[src/rtl/pipelined_control_unit_if.sv]
// ============================================================================
// Module      : pipelined_control_unit_if
// Description : Decode inputs, pipeline control outputs and hazard/forwarding
//               signals of pipelined_control_unit.
// Revision    : 1.0  initial release
// ============================================================================
`default_nettype none

interface pipelined_control_unit_if #(
    parameter int OPCODE_W   = 3,
    parameter int DIR_W      = 2,
    parameter int TYPE_W     = 2,
    parameter int ALU_CTRL_W = 3,
    parameter int RD_W       = 4
);
    logic                  id_valid;
    logic [OPCODE_W-1:0]   id_opcode;
    logic [DIR_W-1:0]      id_dir_mode;
    logic [TYPE_W-1:0]     id_inst_type;
    logic [RD_W-1:0]       id_rd;
    logic [RD_W-1:0]       id_rs1;
    logic [RD_W-1:0]       id_rs2;
    logic                  hold;
    logic                  flush;
    logic                  hazard_stall;
    logic                  id_illegal;
    logic                  ex_valid;
    logic                  ex_alu_source;
    logic                  ex_jump;
    logic                  ex_branch;
    logic                  ex_is_rd;
    logic                  ex_imm_src;
    logic [ALU_CTRL_W-1:0] ex_alu_control;
    logic [OPCODE_W-1:0]   ex_branch_cond;
    logic                  mem_valid;
    logic                  mem_mem_write;
    logic                  mem_reg_write;
    logic [1:0]            mem_result_source;
    logic [RD_W-1:0]       mem_rd;
    logic                  wb_valid;
    logic                  wb_reg_write;
    logic [1:0]            wb_result_source;
    logic [RD_W-1:0]       wb_rd;
    logic [1:0]            fwd_a;
    logic [1:0]            fwd_b;

    modport master (
        output id_valid, id_opcode, id_dir_mode, id_inst_type, id_rd, id_rs1, id_rs2,
               hold, flush,
        input  hazard_stall, id_illegal,
               ex_valid, ex_alu_source, ex_jump, ex_branch, ex_is_rd, ex_imm_src,
               ex_alu_control, ex_branch_cond,
               mem_valid, mem_mem_write, mem_reg_write, mem_result_source, mem_rd,
               wb_valid, wb_reg_write, wb_result_source, wb_rd, fwd_a, fwd_b
    );

    modport slave (
        input  id_valid, id_opcode, id_dir_mode, id_inst_type, id_rd, id_rs1, id_rs2,
               hold, flush,
        output hazard_stall, id_illegal,
               ex_valid, ex_alu_source, ex_jump, ex_branch, ex_is_rd, ex_imm_src,
               ex_alu_control, ex_branch_cond,
               mem_valid, mem_mem_write, mem_reg_write, mem_result_source, mem_rd,
               wb_valid, wb_reg_write, wb_result_source, wb_rd, fwd_a, fwd_b
    );
endinterface

`default_nettype wire

[src/rtl/pipelined_control_unit.sv]
// ============================================================================
// Module      : pipelined_control_unit
// Description : ID decode plus ID/EX, EX/MEM, MEM/WB control registers with
//               hold/flush/bubble and RAW hazard detection. Optional macro
//               CTRL_FWD_EN enables EX operand forwarding (load-use stall only).
// Revision    : 1.0  initial release
// ============================================================================
`default_nettype none

module pipelined_control_unit #(
    parameter int OPCODE_W   = 3,
    parameter int DIR_W      = 2,
    parameter int TYPE_W     = 2,
    parameter int ALU_CTRL_W = 3,
    parameter int RD_W       = 4
) (
    input  wire logic                clk,
    input  wire logic                rst_n,
    pipelined_control_unit_if.slave  bus
);
    localparam logic [1:0] RES_LOAD = 2'b01;
    localparam logic [1:0] RES_LINK = 2'b10;

    typedef struct packed {
        logic                  alu_source;
        logic                  reg_write;
        logic                  mem_write;
        logic                  jump;
        logic                  branch;
        logic                  is_rd;
        logic                  imm_src;
        logic [1:0]            result_source;
        logic [ALU_CTRL_W-1:0] alu_control;
        logic [OPCODE_W-1:0]   branch_cond;
    } ctrl_t;

    ctrl_t             dec;
    logic              legal, no_rs1, use_rs1, use_rs2, stall;
    logic              ex_hit, mem_hit, wb_hit;

    logic              ex_valid_q, ex_valid_d;
    ctrl_t             ex_ctrl_q, ex_ctrl_d;
    logic [RD_W-1:0]   ex_rd_q, ex_rd_d;
    logic              mem_valid_q, mem_valid_d, mem_reg_write_q, mem_reg_write_d;
    logic              mem_mem_write_q, mem_mem_write_d;
    logic [1:0]        mem_result_source_q, mem_result_source_d;
    logic [RD_W-1:0]   mem_rd_q, mem_rd_d;
    logic              wb_valid_q, wb_valid_d, wb_reg_write_q, wb_reg_write_d;
    logic [1:0]        wb_result_source_q, wb_result_source_d;
    logic [RD_W-1:0]   wb_rd_q, wb_rd_d;
`ifdef CTRL_FWD_EN
    logic [RD_W-1:0]   ex_rs1_q, ex_rs1_d, ex_rs2_q, ex_rs2_d;
`endif

    always_comb begin
        dec    = '0;
        legal  = 1'b0;
        no_rs1 = 1'b0;
        if (bus.id_dir_mode == DIR_W'(0) && bus.id_inst_type == TYPE_W'(0)) begin
            if (bus.id_opcode <= OPCODE_W'(4)) begin
                legal = 1'b1; dec.reg_write = 1'b1; dec.is_rd = 1'b1;
                dec.alu_control = ALU_CTRL_W'(bus.id_opcode);
            end
        end else if (bus.id_dir_mode == DIR_W'(1) && bus.id_inst_type == TYPE_W'(0)) begin
            if (bus.id_opcode == OPCODE_W'(0) || bus.id_opcode == OPCODE_W'(5) ||
                bus.id_opcode == OPCODE_W'(6)) begin
                legal = 1'b1; dec.alu_source = 1'b1; dec.reg_write = 1'b1; dec.is_rd = 1'b1;
                dec.alu_control = ALU_CTRL_W'(bus.id_opcode);
            end
        end else if (bus.id_dir_mode == DIR_W'(1) && bus.id_inst_type == TYPE_W'(1)) begin
            if (bus.id_opcode == OPCODE_W'(0)) begin
                legal = 1'b1; dec.alu_source = 1'b1; dec.mem_write = 1'b1;
            end else if (bus.id_opcode <= OPCODE_W'(3)) begin
                legal = 1'b1; dec.result_source = RES_LOAD; dec.alu_source = 1'b1;
                dec.reg_write = 1'b1; dec.is_rd = 1'b1;
            end
        end else if (bus.id_dir_mode == DIR_W'(1) && bus.id_inst_type == TYPE_W'(2)) begin
            if (bus.id_opcode == OPCODE_W'(0)) begin
                legal = 1'b1; dec.result_source = RES_LINK; dec.alu_source = 1'b1;
                dec.reg_write = 1'b1; dec.jump = 1'b1; dec.is_rd = 1'b1;
            end else if (bus.id_opcode <= OPCODE_W'(4)) begin
                legal = 1'b1; dec.branch = 1'b1; dec.branch_cond = bus.id_opcode;
            end
        end else if (bus.id_dir_mode == DIR_W'(2) && bus.id_inst_type == TYPE_W'(2)) begin
            if (bus.id_opcode == OPCODE_W'(1)) begin
                legal = 1'b1; no_rs1 = 1'b1; dec.result_source = RES_LINK;
                dec.alu_source = 1'b1; dec.reg_write = 1'b1; dec.jump = 1'b1; dec.is_rd = 1'b1;
            end
        end else if (bus.id_dir_mode == DIR_W'(2) && bus.id_inst_type == TYPE_W'(0)) begin
            if (bus.id_opcode == OPCODE_W'(0)) begin
                legal = 1'b1; no_rs1 = 1'b1; dec.alu_source = 1'b1; dec.reg_write = 1'b1;
                dec.is_rd = 1'b1; dec.imm_src = 1'b1; dec.alu_control = ALU_CTRL_W'(5);
            end
        end
    end

    assign use_rs1 = legal & ~no_rs1;
    assign use_rs2 = legal & (~dec.alu_source | dec.mem_write | dec.branch);

    // Writer hits against the ID sources; register 0 never creates a dependency.
    assign ex_hit  = ex_valid_q & ex_ctrl_q.reg_write & (ex_rd_q != '0) &
                     ((use_rs1 & (ex_rd_q == bus.id_rs1)) | (use_rs2 & (ex_rd_q == bus.id_rs2)));
    assign mem_hit = mem_reg_write_q & (mem_rd_q != '0) &
                     ((use_rs1 & (mem_rd_q == bus.id_rs1)) | (use_rs2 & (mem_rd_q == bus.id_rs2)));
    assign wb_hit  = wb_reg_write_q & (wb_rd_q != '0) &
                     ((use_rs1 & (wb_rd_q == bus.id_rs1)) | (use_rs2 & (wb_rd_q == bus.id_rs2)));

`ifdef CTRL_FWD_EN
    assign stall = bus.id_valid & (ex_hit & (ex_ctrl_q.result_source == RES_LOAD));

    always_comb begin
        bus.fwd_a = 2'b00;
        bus.fwd_b = 2'b00;
        if (mem_reg_write_q && mem_rd_q != '0 && mem_rd_q == ex_rs1_q)     bus.fwd_a = 2'b01;
        else if (wb_reg_write_q && wb_rd_q != '0 && wb_rd_q == ex_rs1_q)   bus.fwd_a = 2'b10;
        if (mem_reg_write_q && mem_rd_q != '0 && mem_rd_q == ex_rs2_q)     bus.fwd_b = 2'b01;
        else if (wb_reg_write_q && wb_rd_q != '0 && wb_rd_q == ex_rs2_q)   bus.fwd_b = 2'b10;
    end
`else
    assign stall     = bus.id_valid & (ex_hit | mem_hit | wb_hit);
    assign bus.fwd_a = 2'b00;
    assign bus.fwd_b = 2'b00;
`endif

    always_comb begin
        ex_valid_d          = ex_valid_q;
        ex_ctrl_d           = ex_ctrl_q;
        ex_rd_d             = ex_rd_q;
        mem_valid_d         = mem_valid_q;
        mem_reg_write_d     = mem_reg_write_q;
        mem_mem_write_d     = mem_mem_write_q;
        mem_result_source_d = mem_result_source_q;
        mem_rd_d            = mem_rd_q;
        wb_valid_d          = wb_valid_q;
        wb_reg_write_d      = wb_reg_write_q;
        wb_result_source_d  = wb_result_source_q;
        wb_rd_d             = wb_rd_q;
`ifdef CTRL_FWD_EN
        ex_rs1_d            = ex_rs1_q;
        ex_rs2_d            = ex_rs2_q;
`endif
        if (!bus.hold) begin
            // Unused sources are stored as 0 so they can never select a forward path.
            if (bus.flush || stall || !bus.id_valid || !legal) begin
                ex_valid_d = 1'b0; ex_ctrl_d = '0; ex_rd_d = '0;
`ifdef CTRL_FWD_EN
                ex_rs1_d = '0; ex_rs2_d = '0;
`endif
            end else begin
                ex_valid_d = 1'b1; ex_ctrl_d = dec; ex_rd_d = bus.id_rd;
`ifdef CTRL_FWD_EN
                ex_rs1_d = use_rs1 ? bus.id_rs1 : '0;
                ex_rs2_d = use_rs2 ? bus.id_rs2 : '0;
`endif
            end
            mem_valid_d         = ex_valid_q;
            mem_reg_write_d     = ex_valid_q & ex_ctrl_q.reg_write;
            mem_mem_write_d     = ex_valid_q & ex_ctrl_q.mem_write;
            mem_result_source_d = ex_ctrl_q.result_source;
            mem_rd_d            = ex_rd_q;
            wb_valid_d          = mem_valid_q;
            wb_reg_write_d      = mem_valid_q & mem_reg_write_q;
            wb_result_source_d  = mem_result_source_q;
            wb_rd_d             = mem_rd_q;
        end
    end

    always_ff @(posedge clk or negedge rst_n) begin
        if (!rst_n) begin
            ex_valid_q <= 1'b0; ex_ctrl_q <= '0; ex_rd_q <= '0;
            mem_valid_q <= 1'b0; mem_reg_write_q <= 1'b0; mem_mem_write_q <= 1'b0;
            mem_result_source_q <= '0; mem_rd_q <= '0;
            wb_valid_q <= 1'b0; wb_reg_write_q <= 1'b0; wb_result_source_q <= '0; wb_rd_q <= '0;
`ifdef CTRL_FWD_EN
            ex_rs1_q <= '0; ex_rs2_q <= '0;
`endif
        end else begin
            ex_valid_q <= ex_valid_d; ex_ctrl_q <= ex_ctrl_d; ex_rd_q <= ex_rd_d;
            mem_valid_q <= mem_valid_d; mem_reg_write_q <= mem_reg_write_d;
            mem_mem_write_q <= mem_mem_write_d;
            mem_result_source_q <= mem_result_source_d; mem_rd_q <= mem_rd_d;
            wb_valid_q <= wb_valid_d; wb_reg_write_q <= wb_reg_write_d;
            wb_result_source_q <= wb_result_source_d; wb_rd_q <= wb_rd_d;
`ifdef CTRL_FWD_EN
            ex_rs1_q <= ex_rs1_d; ex_rs2_q <= ex_rs2_d;
`endif
        end
    end

    assign bus.hazard_stall      = stall;
    assign bus.id_illegal        = bus.id_valid & ~legal;
    assign bus.ex_valid          = ex_valid_q;
    assign bus.ex_alu_source     = ex_ctrl_q.alu_source;
    assign bus.ex_jump           = ex_ctrl_q.jump;
    assign bus.ex_branch         = ex_ctrl_q.branch;
    assign bus.ex_is_rd          = ex_ctrl_q.is_rd;
    assign bus.ex_imm_src        = ex_ctrl_q.imm_src;
    assign bus.ex_alu_control    = ex_ctrl_q.alu_control;
    assign bus.ex_branch_cond    = ex_ctrl_q.branch_cond;
    assign bus.mem_valid         = mem_valid_q;
    assign bus.mem_mem_write     = mem_mem_write_q;
    assign bus.mem_reg_write     = mem_reg_write_q;
    assign bus.mem_result_source = mem_result_source_q;
    assign bus.mem_rd            = mem_rd_q;
    assign bus.wb_valid          = wb_valid_q;
    assign bus.wb_reg_write      = wb_reg_write_q;
    assign bus.wb_result_source  = wb_result_source_q;
    assign bus.wb_rd             = wb_rd_q;
endmodule

`default_nettype wire
[src/flat_wrapper.sv]
// flat-port wrapper written by rule: the top's interface ports become plain ports
module pipelined_control_unit_flat 
#(
    parameter int OPCODE_W   = 3,
    parameter int DIR_W      = 2,
    parameter int TYPE_W     = 2,
    parameter int ALU_CTRL_W = 3,
    parameter int RD_W       = 4
)
  (clk, rst_n, bus_id_valid, bus_id_opcode, bus_id_dir_mode, bus_id_inst_type, bus_id_rd, bus_id_rs1, bus_id_rs2, bus_hold, bus_flush, bus_hazard_stall, bus_id_illegal, bus_ex_valid, bus_ex_alu_source, bus_ex_jump, bus_ex_branch, bus_ex_is_rd, bus_ex_imm_src, bus_ex_alu_control, bus_ex_branch_cond, bus_mem_valid, bus_mem_mem_write, bus_mem_reg_write, bus_mem_result_source, bus_mem_rd, bus_wb_valid, bus_wb_reg_write, bus_wb_result_source, bus_wb_rd, bus_fwd_a, bus_fwd_b);
  pipelined_control_unit_if #(.OPCODE_W(OPCODE_W), .DIR_W(DIR_W), .TYPE_W(TYPE_W), .ALU_CTRL_W(ALU_CTRL_W), .RD_W(RD_W)) bus_i ();
  input  wire logic clk;
  input  wire logic rst_n;
  input wire logic [$bits(bus_i.id_valid)-1:0] bus_id_valid;
  input wire logic [$bits(bus_i.id_opcode)-1:0] bus_id_opcode;
  input wire logic [$bits(bus_i.id_dir_mode)-1:0] bus_id_dir_mode;
  input wire logic [$bits(bus_i.id_inst_type)-1:0] bus_id_inst_type;
  input wire logic [$bits(bus_i.id_rd)-1:0] bus_id_rd;
  input wire logic [$bits(bus_i.id_rs1)-1:0] bus_id_rs1;
  input wire logic [$bits(bus_i.id_rs2)-1:0] bus_id_rs2;
  input wire logic [$bits(bus_i.hold)-1:0] bus_hold;
  input wire logic [$bits(bus_i.flush)-1:0] bus_flush;
  output wire logic [$bits(bus_i.hazard_stall)-1:0] bus_hazard_stall;
  output wire logic [$bits(bus_i.id_illegal)-1:0] bus_id_illegal;
  output wire logic [$bits(bus_i.ex_valid)-1:0] bus_ex_valid;
  output wire logic [$bits(bus_i.ex_alu_source)-1:0] bus_ex_alu_source;
  output wire logic [$bits(bus_i.ex_jump)-1:0] bus_ex_jump;
  output wire logic [$bits(bus_i.ex_branch)-1:0] bus_ex_branch;
  output wire logic [$bits(bus_i.ex_is_rd)-1:0] bus_ex_is_rd;
  output wire logic [$bits(bus_i.ex_imm_src)-1:0] bus_ex_imm_src;
  output wire logic [$bits(bus_i.ex_alu_control)-1:0] bus_ex_alu_control;
  output wire logic [$bits(bus_i.ex_branch_cond)-1:0] bus_ex_branch_cond;
  output wire logic [$bits(bus_i.mem_valid)-1:0] bus_mem_valid;
  output wire logic [$bits(bus_i.mem_mem_write)-1:0] bus_mem_mem_write;
  output wire logic [$bits(bus_i.mem_reg_write)-1:0] bus_mem_reg_write;
  output wire logic [$bits(bus_i.mem_result_source)-1:0] bus_mem_result_source;
  output wire logic [$bits(bus_i.mem_rd)-1:0] bus_mem_rd;
  output wire logic [$bits(bus_i.wb_valid)-1:0] bus_wb_valid;
  output wire logic [$bits(bus_i.wb_reg_write)-1:0] bus_wb_reg_write;
  output wire logic [$bits(bus_i.wb_result_source)-1:0] bus_wb_result_source;
  output wire logic [$bits(bus_i.wb_rd)-1:0] bus_wb_rd;
  output wire logic [$bits(bus_i.fwd_a)-1:0] bus_fwd_a;
  output wire logic [$bits(bus_i.fwd_b)-1:0] bus_fwd_b;
  assign bus_i.id_valid = bus_id_valid;
  assign bus_i.id_opcode = bus_id_opcode;
  assign bus_i.id_dir_mode = bus_id_dir_mode;
  assign bus_i.id_inst_type = bus_id_inst_type;
  assign bus_i.id_rd = bus_id_rd;
  assign bus_i.id_rs1 = bus_id_rs1;
  assign bus_i.id_rs2 = bus_id_rs2;
  assign bus_i.hold = bus_hold;
  assign bus_i.flush = bus_flush;
  assign bus_hazard_stall = bus_i.hazard_stall;
  assign bus_id_illegal = bus_i.id_illegal;
  assign bus_ex_valid = bus_i.ex_valid;
  assign bus_ex_alu_source = bus_i.ex_alu_source;
  assign bus_ex_jump = bus_i.ex_jump;
  assign bus_ex_branch = bus_i.ex_branch;
  assign bus_ex_is_rd = bus_i.ex_is_rd;
  assign bus_ex_imm_src = bus_i.ex_imm_src;
  assign bus_ex_alu_control = bus_i.ex_alu_control;
  assign bus_ex_branch_cond = bus_i.ex_branch_cond;
  assign bus_mem_valid = bus_i.mem_valid;
  assign bus_mem_mem_write = bus_i.mem_mem_write;
  assign bus_mem_reg_write = bus_i.mem_reg_write;
  assign bus_mem_result_source = bus_i.mem_result_source;
  assign bus_mem_rd = bus_i.mem_rd;
  assign bus_wb_valid = bus_i.wb_valid;
  assign bus_wb_reg_write = bus_i.wb_reg_write;
  assign bus_wb_result_source = bus_i.wb_result_source;
  assign bus_wb_rd = bus_i.wb_rd;
  assign bus_fwd_a = bus_i.fwd_a;
  assign bus_fwd_b = bus_i.fwd_b;
  pipelined_control_unit #(.OPCODE_W(OPCODE_W), .DIR_W(DIR_W), .TYPE_W(TYPE_W), .ALU_CTRL_W(ALU_CTRL_W), .RD_W(RD_W)) u_core (.clk(clk), .rst_n(rst_n), .bus(bus_i));
endmodule
[config.mk]
export PLATFORM = ihp-sg13g2
export DESIGN_NAME = pipelined_control_unit_flat
export DESIGN_NICKNAME = d
export VERILOG_FILES = /design/src/rtl/pipelined_control_unit_if.sv /design/src/rtl/pipelined_control_unit.sv /design/src/flat_wrapper.sv
export SDC_FILE = /design/constraint.sdc
export NUM_CORES = 1
export LEC_CHECK = 0
export BUFFER_PORTS_ARGS = -buffer_cell sg13g2_buf_1
export CAP_MARGIN = 10
export CORE_MARGIN = 22
export CORE_UTILIZATION = 59
export DETAILED_ROUTE_END_ITERATION = 7
export PLACE_DENSITY_LB_ADDON = 0.3
export SLEW_MARGIN = 25
export SYNTH_ARGS = -nofsm -noshare
export SYNTH_HDL_FRONTEND = slang
export SYNTH_SLANG_ARGS = --single-unit
[constraint.sdc]
create_clock -name clk -period 3.78 [get_ports clk]
set_input_delay 0.189 -clock clk [delete_from_list [all_inputs] [get_ports clk]]
set_output_delay 0.189 -clock clk [all_outputs]
set_load 0.05 [all_outputs]
After elaboration in Yosys (flattened, before gate mapping). Index checks and enable logic that the tools add are counted.

Magnitude comparators: 2. Eq/ne operators: 13. Mux-type cells: 72. Bitwise logic cells: 29. Reduce and logical (&&, ||, !) cells: 19.

Operators with widths (number): $mux 3 (16); $mux 1 (37); $mux 2 (16); $eq 4x4->1 (6); $and 1x1->1 (19); $mux 15 (1); $reduce_bool 4->1 (3); $or 1x1->1 (7); $eq 3x3->1 const B (2); $logic_and 1x1->1 (6); $mux 6 (1); $logic_or 1x1->1 (5); $eq 2x1->1 const B (2); $eq 2x2->1 const B (2); $logic_not 2->1 (2); $mux 4 (1); $eq 3x1->1 const B (1); $le 3x2->1 const B (1); $le 3x3->1 const B (1); $logic_not 3->1 (1); $not 1->1 (3); $logic_not 1->1 (2).

Bits in registers: 37. Output and inout port bits: 35. Word-level logic and storage cells: 156.

Depth between registers and ports, before layout. Gate-level depths: netlist of run 1.

Depth after elaboration: 22. Gate-level depth with buffers: 9.

Worst setup path after synthesis of run 1. OpenSTA, ideal clock, no wires.

Path kind: reg2out. Start point: reg u_core.wb_rd_q[2] (netlist: u_core.bus.wb_rd[2]). End point: out bus_hazard_stall. Arrival: 1.256 ns. Data required time: 3.591 ns. Path slack: 2.335 ns. Stages on the path, launching flop included: 8. Path buffers: 1. Cell sequence: dfrbpq_1 xor2_1 nor4_1 a22oi_1 and2_1 buf_2 o21ai_1 and3_1.

Longest elaborated chain between the ends: 6.

RTL lines: start: declaration (line pipelined_control_unit.sv:50) `logic [RD_W-1:0] wb_rd_q, wb_rd_d;`; start signal: assignment (line pipelined_control_unit.sv:183) `wb_result_source_q <= wb_result_source_d; wb_rd_q <= wb_rd_d;`; $eq 4x4->1 (line pipelined_control_unit.sv:106) `((use_rs1 & (wb_rd_q == bus.id_rs1)) | (use_rs2 & (wb_rd_q == bus.id_rs2)));`; $and 1x1->1 (line pipelined_control_unit.sv:106); $or 1x1->1 (line pipelined_control_unit.sv:106); $and 1x1->1 (*) (line pipelined_control_unit.sv:105) `assign wb_hit = wb_reg_write_q & (wb_rd_q != '0) &`; $or 1x1->1 (*) (line pipelined_control_unit.sv:120) `assign stall = bus.id_valid & (ex_hit | mem_hit | wb_hit);`; $and 1x1->1 (*) (line pipelined_control_unit.sv:120); end: declaration (line flat_wrapper.sv:23) `output wire logic [$bits(bus_i.hazard_stall)-1:0] bus_hazard_stall;`.

Every way passes the cells marked *; elsewhere a longest branch is shown, timed or not.

Worst setup path after layout of run 1.
Start point: in bus_id_opcode[0]. End point: out bus_hazard_stall.

Longest elaborated chain between the ends: 18.

RTL lines: start: declaration (line flat_wrapper.sv:15) `input wire logic [$bits(bus_i.id_opcode)-1:0] bus_id_opcode;`; $logic_not 3->1; $mux 2 (line pipelined_control_unit.sv:78, pipelined_control_unit.sv:90); $mux 2 (line pipelined_control_unit.sv:89) `end else if (bus.id_dir_mode == DIR_W'(2) && bus.id_inst_type == TYPE_W'(0)) begin`; $mux 2 (line pipelined_control_unit.sv:84) `end else if (bus.id_dir_mode == DIR_W'(2) && bus.id_inst_type == TYPE_W'(2)) begin`; $mux 2 (line pipelined_control_unit.sv:77) `end else if (bus.id_dir_mode == DIR_W'(1) && bus.id_inst_type == TYPE_W'(2)) begin`; $mux 2 (line pipelined_control_unit.sv:70) `end else if (bus.id_dir_mode == DIR_W'(1) && bus.id_inst_type == TYPE_W'(1)) begin`; $mux 2 (line pipelined_control_unit.sv:64) `end else if (bus.id_dir_mode == DIR_W'(1) && bus.id_inst_type == TYPE_W'(0)) begin`; $mux 1 (line pipelined_control_unit.sv:59) `if (bus.id_dir_mode == DIR_W'(0) && bus.id_inst_type == TYPE_W'(0)) begin`; $not 1->1 (line pipelined_control_unit.sv:98) `assign use_rs2 = legal & (~dec.alu_source | dec.mem_write | dec.branch);`; $or 1x1->1 (2 in series) (line pipelined_control_unit.sv:98); $and 1x1->1 (line pipelined_control_unit.sv:98); $and 1x1->1, on equally long branches (line pipelined_control_unit.sv:102, pipelined_control_unit.sv:104); $or 1x1->1, on equally long branches (line pipelined_control_unit.sv:102, pipelined_control_unit.sv:104); $and 1x1->1, on equally long branches (line pipelined_control_unit.sv:101, pipelined_control_unit.sv:103); $or 1x1->1 (line pipelined_control_unit.sv:120); $or 1x1->1 (*) (line pipelined_control_unit.sv:120); $and 1x1->1 (*) (line pipelined_control_unit.sv:120).

Marked as above.

==> flow_summary.ini, run 1 <==
[run_status]
outcome = finished, final reports clean

[timing]
rsz0062_at_grt = false
finalSetupViolCount = 0
fin_crit_ps = 1830
slew_violations = 0
relSlewSlack_pct = 90.6
finalHoldViolCount = 0
fin_crit_sh_pct = 48.5
final.setup_skew_ps = 4.86
worstMarginPinSlew_ps = 235
tns_ps = 0
fmax_mhz = 545
drv_fanout = 0
fin_ws_ps = 1950

[detailed_routing]
wl_metal4_um = 230
viasPerCell = 6.06
dr_wl_metal3_um = 3260
wire_per_inst_um = 25.1
num_vias = 1880
drc_errors = 0
first_iter_violations = 90
highest-signal-layer = Metal4
firstDrtPassIters = 4
wl_metal2_um = 4290
finalWirelength_um = 7780
postRouteAntennaNets = 0

[worst_setup_path]
reg2regPathDepth = 8
cp_slowest_cell = buf_1
critPathTopFamily = compound AO/OA/AOI/OAI gates
crit_top_cell = buf_1
path_buf_inv = 4
arrival_ps = 1640
r2r_end = u_core.bus.ex_branch_cond[2]
crit_chain = buf_1 -> buf_1 -> buf_1 -> nor3_2 -> a21o_1 -> o21ai_1 -> a22oi_1 -> o21ai_1 -> and3_1 -> buf_1
cp.required_ps = 3590
crit_type = in2out
r2r_slack_ps = 2300
cp-end-kind = output port
cp-start-kind = input pin
critical_path.max_stage_delay_ps = 210
r2r_start = u_core.bus.wb_rd[2]
path_max_fanout = 7

[place]
io_buffer_count = 54
place_inst = 296
pre_cts_ws_ps = 1940
dp_hpwl_um = 6440
gp_congestion = 0.566

[global_routing]
grt_start_max_net_pins = 9
grt_pass1_wl_um = 12000
antenna_found_initial = 0
grt_use_total_pct = 6.97
grt-ovfl-total = 0
grt_pass1_vias = 1871

[pwr]
p_per_area_mw_per_mm2 = 177
leakage_nw = 147
ir_drop_uv = 1100

[synthesis]
syn-cell-area_mm2 = 0.00392
synth_top_area_share_pct = 43.8
yosys-top-cells-area = dfrbpq_1 (44%), xor2_1 (8.9%), o21ai_1 (8.3%)
synth_cell_types = 31
synth-seq-cells = 35
yosysSeqAreaShare_pct = 43.8
ys_warn_count = 1
syn_inst = 241
synth.largest_area_cell = dfrbpq_1
yosysMostFrequentCell = o21ai_1
avgSynthCellArea_um2 = 16.3
netlist_top_cells_count = o21ai_1 (36), dfrbpq_1 (35), nand2_1 (28)
synthFlopType = dfrbpq_1

[layout]
area_growth_syn_to_layout_pct = 12.1
drive_gt1_share_pct = 4.19
nets = 331
instances_no_fill = 310
antenna_cells = 0

[floorplanning]
start_util_pct = 60.8
die_y_um = 125
taps = 0
die_width_um = 125
io_pins = 59
placementRows = 21
coreArea_mm2 = 0.00644
die_area_mm2 = 0.0157

[cts]
cts_max_path_buffers = 2
clock_latency_ps = 220
clkSinkCount = 35
root_buffer = buf_4
cts_buffers = 9
ctsHoldBuffers = 0
cts_resized = 0
h-tree-depth = 3
cts_tree = built
postCtsSetupBuffers = 0
path_clk_slew_ps = 40

[hold_path]
hold_end = u_core.ex_rd_q[2]
holdCritPathClass = in2reg
hp-start = bus_id_rd[2]
hold_path_depth = 3

[flow_run]
max_cap_violations = 0
logic make-up after synthesis:
| family | after synthesis | synth area share, % |
|---|---|---|
| multiplexers | 15 | 6.95 |
| flip-flops | 35 | 43.8 |
| other | 1 | 0.185 |
| AND/OR/NAND/NOR | 85 | 19.6 |
| XOR/XNOR | 26 | 9.63 |
| AO/OA/AOI/OAI | 53 | 13.1 |
| buffers and inverters | 26 | 6.76 |
metrics by stage:
stage	area [um2]	util (%)	hold WS, ps	power, W
floorplan	3940	-	260	0.000580
global placement	4230	65.8	277	0.000604
detailed placement	4230	65.8	279	0.000606
CTS	4390	68.2	143	0.000782
global route	4390	68.2	147	0.000804
finish	4390	68.2	150	0.000777
report_power, final:
part,total [W],switching (W),internal (W)
clock,0.000177,0.0000854,0.0000910
combinational,0.0000847,0.0000540,0.0000307
sequential,0.000516,0.00000623,0.000509
state kept, by name, indices dropped and copies added (netlist names):
signal,flops
u_core.ex_ctrl_q,2
u_core.bus.ex_branch,1
u_core.bus.ex_valid,1
u_core.bus.ex_is_rd,1
u_core.bus.ex_imm_src,1
u_core.bus.mem_mem_write,1
u_core.bus.ex_branch_cond,3
u_core.ex_rd_q,4
u_core.bus.ex_alu_source,1
u_core.bus.mem_result_source,2
u_core.bus.mem_valid,1
u_core.bus.mem_rd,4
u_core.bus.mem_reg_write,1
u_core.bus.ex_jump,1
u_core.bus.wb_reg_write,1
u_core.bus.wb_rd,4
u_core.bus.ex_alu_control,3
u_core.bus.wb_result_source,2
u_core.bus.wb_valid,1
worst max-delay path by stage:
stage	end	cells past startpoint	start	slack (ps)
detailed placement	u_core.bus.ex_jump	10	bus_id_opcode[0]	1940
global route	bus_hazard_stall	10	bus_id_opcode[0]	1830
global placement	bus_hazard_stall	10	bus_id_opcode[0]	2030
floorplan	bus_hazard_stall	7	u_core.bus.wb_rd[2]	2330
CTS	bus_hazard_stall	10	bus_id_opcode[0]	1960
finish	bus_hazard_stall	10	bus_id_opcode[0]	1950
layout make-up:
| cell class | count | area (um2) |
|---|---|---|
| Multi-Input combinational cell | 179 | 1930 |
| Sequential cell | 35 | 1710 |
| Fill cell | 329 | 2050 |
| Timing Repair Buffer | 75 | 544 |
| Clock inverter | 5 | 27.2 |
| Inverter | 3 | 16.3 |
| Tie cell | 4 | 29.0 |
| Clock buffer | 9 | 131 |
layout by cell type, fill, tap and decap left out, types with 3 or more instances in the layout:
master and instances:
a21o_1 6, a21oi_1 6, a22oi_1 5, buf_1 75
buf_4 9, dfrbpq_1 35, inv_1 8, mux2_1 15
nand2_1 28, nand2b_1 3, nand3_1 3, nor2_1 11
nor2b_1 9, nor3_1 5, nor4_1 12, o21ai_1 36
tielo 4, xor2_1 24
routing by layer:
layer	global-route usage, %	up-vias
Metal1	-	989
Metal2	19.2	837
Metal3	9.76	54
Metal4	0.0905	0
Metal5	0	-
worst reg2reg max path, stage delays in order (launching register included):
cell and delay, ps:
dfrbpq_1 230, xor2_1 120, nor4_1 200, a22oi_1 150
and2_1 120, buf_1 140, buf_1 160, o21ai_1 170
o21ai_1 80
Power figures use the tool's default switching activity.
==> inputs of run 2 (changes only) <==
--- a/config.mk
+++ b/config.mk
@@ -8,7 +8,7 @@
 export BUFFER_PORTS_ARGS = -buffer_cell sg13g2_buf_1
 export CAP_MARGIN = 10
 export CORE_MARGIN = 22
-export CORE_UTILIZATION = 59
+export CORE_UTILIZATION = 49
 export DETAILED_ROUTE_END_ITERATION = 7
 export PLACE_DENSITY_LB_ADDON = 0.3
 export SLEW_MARGIN = 25
==> constraint.sdc (replaced) <==
create_clock -name clk -period 1.59 [get_ports clk]
set_input_delay 0.0795 -clock clk [delete_from_list [all_inputs] [get_ports clk]]
set_output_delay 0.0795 -clock clk [all_outputs]
set_load 0.05 [all_outputs]
==> run 2 against run 1 <==
Effect of this change: hold slack lost 110 ps; sequential power increased by 140%; final area is 1.8% higher; critical path type is now reg2out; combinational power increased by 150%; largest power group unchanged.
==> flow_summary.ini, run 2 (synthesis results as in run 1) <==
[pwr]
comb_power_share_pct = 11.2
ir_drop_uv = 4630
leakage_nw = 222
p_per_area_mw_per_mm2 = 415
pwr-share-seq_pct = 66.1
clkPwrFrac_pct = 22.7
p_sw_w = 0.000352
p_sw_share_pct = 19.0
p_int_w = 0.00150

[timing]
worstMarginPinSlew_ps = 263
slew_violations = 0
finalSetupViolCount = 0
fin_crit_sh_pct = 91.8
fmax_mhz = 685
finalHoldViolCount = 0
relSlewSlack_pct = 89.5
drv_fanout = 0
tns_ps = 0
hold_slack_ps = 41.3
fin_crit_ps = 1460
rsz0062_at_grt = false
final.setup_skew_ps = 6.62

[worst_setup_path]
cp.required_ps = 1510
crit_cells = 7
critPathTopFamily = simple AND/OR/NAND/NOR gates
cp_slowest_cell = dfrbpq_1
path_max_fanout = 6
path_buf_inv = 1
reg2regPathDepth = 7
cp-start-kind = flip-flop
crit_chain = xor2_1 -> nor4_2 -> a22oi_1 -> a21o_1 -> o21ai_1 -> and3_1 -> buf_8
arrival_ps = 1380
crit_type = reg2out
critical_path.max_stage_delay_ps = 270
cp-end-kind = output port

[cts]
ctsHoldBuffers = 0
cts_max_path_buffers = 2
cts_buffers = 9
root_buffer = buf_4
clkSinkCount = 35
h-tree-depth = 3
cts_tree = built
path_clk_slew_ps = 40
clock_latency_ps = 220
postCtsSetupBuffers = 0
cts_resized = 0

[flow_run]
max_cap_violations = 0

[hold_path]
holdCritPathClass = in2reg
hold_path_depth = 3

[place]
dp_hpwl_um = 6630
place_area_mm2 = 0.00429
gp_congestion = 0.509
place_inst = 301
io_buffer_count = 54

[layout]
instances_no_fill = 315
nets = 336
drive_gt1_share_pct = 6.03
final_cell_mix = buf_1 (78), o21ai_1 (36), dfrbpq_1 (33)
fillCellCount = 436
antenna_cells = 0
final_area_mm2 = 0.00447
fin_util_pct = 57.6
final_common_cell = buf_1
area_growth_syn_to_layout_pct = 14.2

[global_routing]
grt_start_max_net_pins = 9
grt_pass1_vias = 1930
grt_use_total_pct = 6.37
antenna_found_initial = 0
grt_pass1_wl_um = 12600
grt-ovfl-total = 0

[floorplanning]
taps = 0
die_area_mm2 = 0.0178
die_y_um = 133
start_util_pct = 50.5
coreArea_mm2 = 0.00776
die_width_um = 133
placementRows = 23
io_pins = 59

[run_status]
outcome = finished, final reports clean

[detailed_routing]
wire_per_inst_um = 25.7
viasPerCell = 5.83
finalWirelength_um = 8090
firstDrtPassIters = 4
postRouteAntennaNets = 0
num_vias = 1838
drc_errors = 0
first_iter_violations = 150
[run 2: power groups by stage]
stage	registers [W]	logic (W)	clock network, W
after floorplan	0.00126	0.000119	0
after global placement	0.00124	0.000200	0
after detailed placement	0.00124	0.000204	0
after CTS	0.00123	0.000205	0.000433
after global routing	0.00123	0.000225	0.000470
final	0.00123	0.000208	0.000421
[run 2: final cells by class]
type / instances / area, um2 / area share, %
Clock buffer: 9 / 131 / 2.92
Clock inverter: 5 / 27.2 / 0.609
Inverter: 3 / 16.3 / 0.365
Multi-Input combinational cell: 179 / 1950 / 43.7
Sequential cell: 35 / 1720 / 38.4
Tie cell: 4 / 29.0 / 0.649
Timing Repair Buffer: 80 / 599 / 13.4
[run 2: worst register-to-register path, stage by stage, from the launching register on]
cell and delay, ps:
dfrbpq_1 270, xor2_1 180, nor4_2 80, a22oi_1 110, a21o_1 150, nand4_1 180, buf_1 190, o21ai_1 110
[run 2: through the flow]
step / setup slack [ps] / power (W)
4_1_cts: 67.5 / 0.00186
3_3_place_gp: 205 / 0.00144
6_report: 130 / 0.00186
5_1_grt: 4.45 / 0.00192
3_5_place_dp: 125 / 0.00145
2_1_floorplan: 254 / 0.00138
[run 2: final timing paths]
check	start	end	slack, ps
min in group asynchronous	rst_n	u_core.bus.mem_mem_write	160
max in group asynchronous	rst_n	u_core.bus.wb_rd[1]	930
worst min-delay path	bus_id_rd[3]	u_core.ex_rd_q[3]	40
worst max register to register	u_core.bus.mem_rd[1]	u_core.bus.ex_branch_cond[0]	200
worst max-delay path	u_core.bus.mem_rd[1]	bus_hazard_stall	130
worst min register to register	u_core.ex_ctrl_q[12]	u_core.ex_ctrl_q[12]	290
[run 2: routing by layer]
metal | routed length [um] | track usage [%] | share of wire [%] | vias to the layer above
Metal5 | 0 | 0 | 0 | -
Metal4 | 76 | 0 | 0.94 | 0
Metal3 | 3500 | 9.47 | 43 | 12
Metal2 | 4520 | 17.0 | 56 | 831
Metal1 | - | - | - | 995
==> inputs of run 3 (changes only) <==
==> constraint.sdc (replaced) <==
create_clock -name clk -period 1.59 [get_ports clk]
set_input_delay 0.0795 -clock clk [delete_from_list [all_inputs] [get_ports clk]]
set_output_delay 0.0795 -clock clk [all_outputs]
set_load 0.1 [all_outputs]
==> run 3 against run 2 <==
Effect of this change: global-route usage down 0.052 points; hold slack lost 12 ps; sequential power hardly changed; combinational power grew 19%; clock skew about the same; die area unchanged; cell count up 0.63%; critical endpoint unchanged; critical path depth unchanged.
==> flow_summary.ini, run 3 (synthesis results as in run 1) <==
[run_status]
outcome = finished, final reports clean

[global_routing]
grt_pass1_vias = 1939
grt_use_total_pct = 6.32
antenna_found_initial = 0
grt-ovfl-total = 0
grt_pass1_wl_um = 12400
grt_start_max_net_pins = 9

[pwr]
p_per_area_mw_per_mm2 = 427
ir_drop_uv = 2370
leakage_nw = 224

[detailed_routing]
wire_per_inst_um = 25.5
firstDrtPassIters = 4
wl_metal4_um = 160
finalWirelength_um = 8090
num_vias = 1862
wl_metal2_um = 4370
viasPerCell = 5.87
postRouteAntennaNets = 0
drc_errors = 0
dr_wl_metal3_um = 3560
first_iter_violations = 111

[cts]
cts_buffers = 9
clock_latency_ps = 220
path_clk_slew_ps = 40
cts_tree = built
root_buffer = buf_4
cts_max_path_buffers = 2
h-tree-depth = 3
clkSinkCount = 35

[timing]
rsz0062_at_grt = false
fmax_mhz = 669
relSlewSlack_pct = 82.2
fin_crit_ps = 1500
finalSetupViolCount = 0
fin_crit_sh_pct = 94.0
drv_fanout = 0
final.setup_skew_ps = 6.97
fin_ws_ps = 94.8
finalHoldViolCount = 0
tns_ps = 0
worstMarginPinSlew_ps = 446
slew_violations = 0

[place]
dp_hpwl_um = 6550
pre_cts_ws_ps = 111
gp_congestion = 0.518
io_buffer_count = 54

[layout]
antenna_cells = 0
final_common_cell = buf_1
nets = 336
area_growth_syn_to_layout_pct = 15.1
drive_gt1_share_pct = 8.83
final_cell_mix = buf_1 (77), o21ai_1 (36), nand2_1 (28), dfrbpq_1 (28), xor2_1 (24)

[worst_setup_path]
crit_type = reg2out
cp-start-kind = flip-flop
arrival_ps = 1420
reg2regPathDepth = 7
cp-end-kind = output port
cp.required_ps = 1510
path_max_fanout = 8

[floorplanning]
taps = 0
io_pins = 59
placementRows = 23
die_width_um = 133
coreArea_mm2 = 0.00776
die_y_um = 133
die_area_mm2 = 0.0178
start_util_pct = 50.5

[flow_run]
max_cap_violations = 0

[hold_path]
hold_path_depth = 3
holdCritPathClass = in2reg
## run 3: path summary, 6_finish.rpt
kind / slack [ps] / end / startpoint
setup / recovery: 90 / bus_hazard_stall / u_core.bus.wb_rd[2]
hold / removal: 30 / u_core.ex_rd_q[1] / bus_id_rd[1]
setup reg to reg: 270 / u_core.bus.ex_alu_control[1] / u_core.ex_rd_q[3]
hold reg to reg: 290 / u_core.ex_ctrl_q[12] / u_core.ex_ctrl_q[12]
max in group asynchronous: 960 / u_core.bus.ex_branch_cond[2] / rst_n
min in group asynchronous: 160 / u_core.bus.ex_imm_src / rst_n
## run 3: final cells by class
| class | count | area (um2) |
|---|---|---|
| Clock buffer | 11 | 145 |
| Fill cell | 430 | 3250 |
| Tie cell | 4 | 29.0 |
| Sequential cell | 35 | 1730 |
| Multi-Input combinational cell | 179 | 1950 |
| Inverter | 3 | 16.3 |
| Timing Repair Buffer | 80 | 610 |
| Clock inverter | 5 | 27.2 |
## run 3: power by group
group | internal (W) | switching, W
Combinational | 0.0000777 | 0.000170
Sequential | 0.00121 | 0.0000149
Clock | 0.000231 | 0.000218
## run 3: timing repair
action,in CTS,in global routing
setup buffers,0,0
hold endpoints to repair,0,0
hold buffers,0,0
resized for setup,0,3
setup endpoints to repair,0,1
## run 3: metal layers
layer   up-vias  share of wire, %  track usage [%]
Metal1      999                 -                -
Metal2      827                54             16.3
Metal3       36                44             9.79
Metal4        0               2.0                0
Metal5        -                 0                0
## run 3: critical path, stage by stage (launching register included)
cell      delay, ps
dfrbpq_2        210
xor2_1          110
nor4_2          180
a22oi_1         130
and2_2          160
o21ai_1         100
and3_1          170
buf_8           120
## run 3: per-stage QoR
stage	utilization, %	cells	power (W)	instance area (um2)	hold WS [ps]
final	58.1	317	0.00192	4510	28.9
after global placement	55.6	301	0.00148	4310	258
after detailed placement	55.6	301	0.00149	4310	262
after floorplan	-	244	0.00142	3950	177
after CTS	57.8	317	0.00194	4490	12.9
after global routing	58.1	317	0.00199	4510	29.8
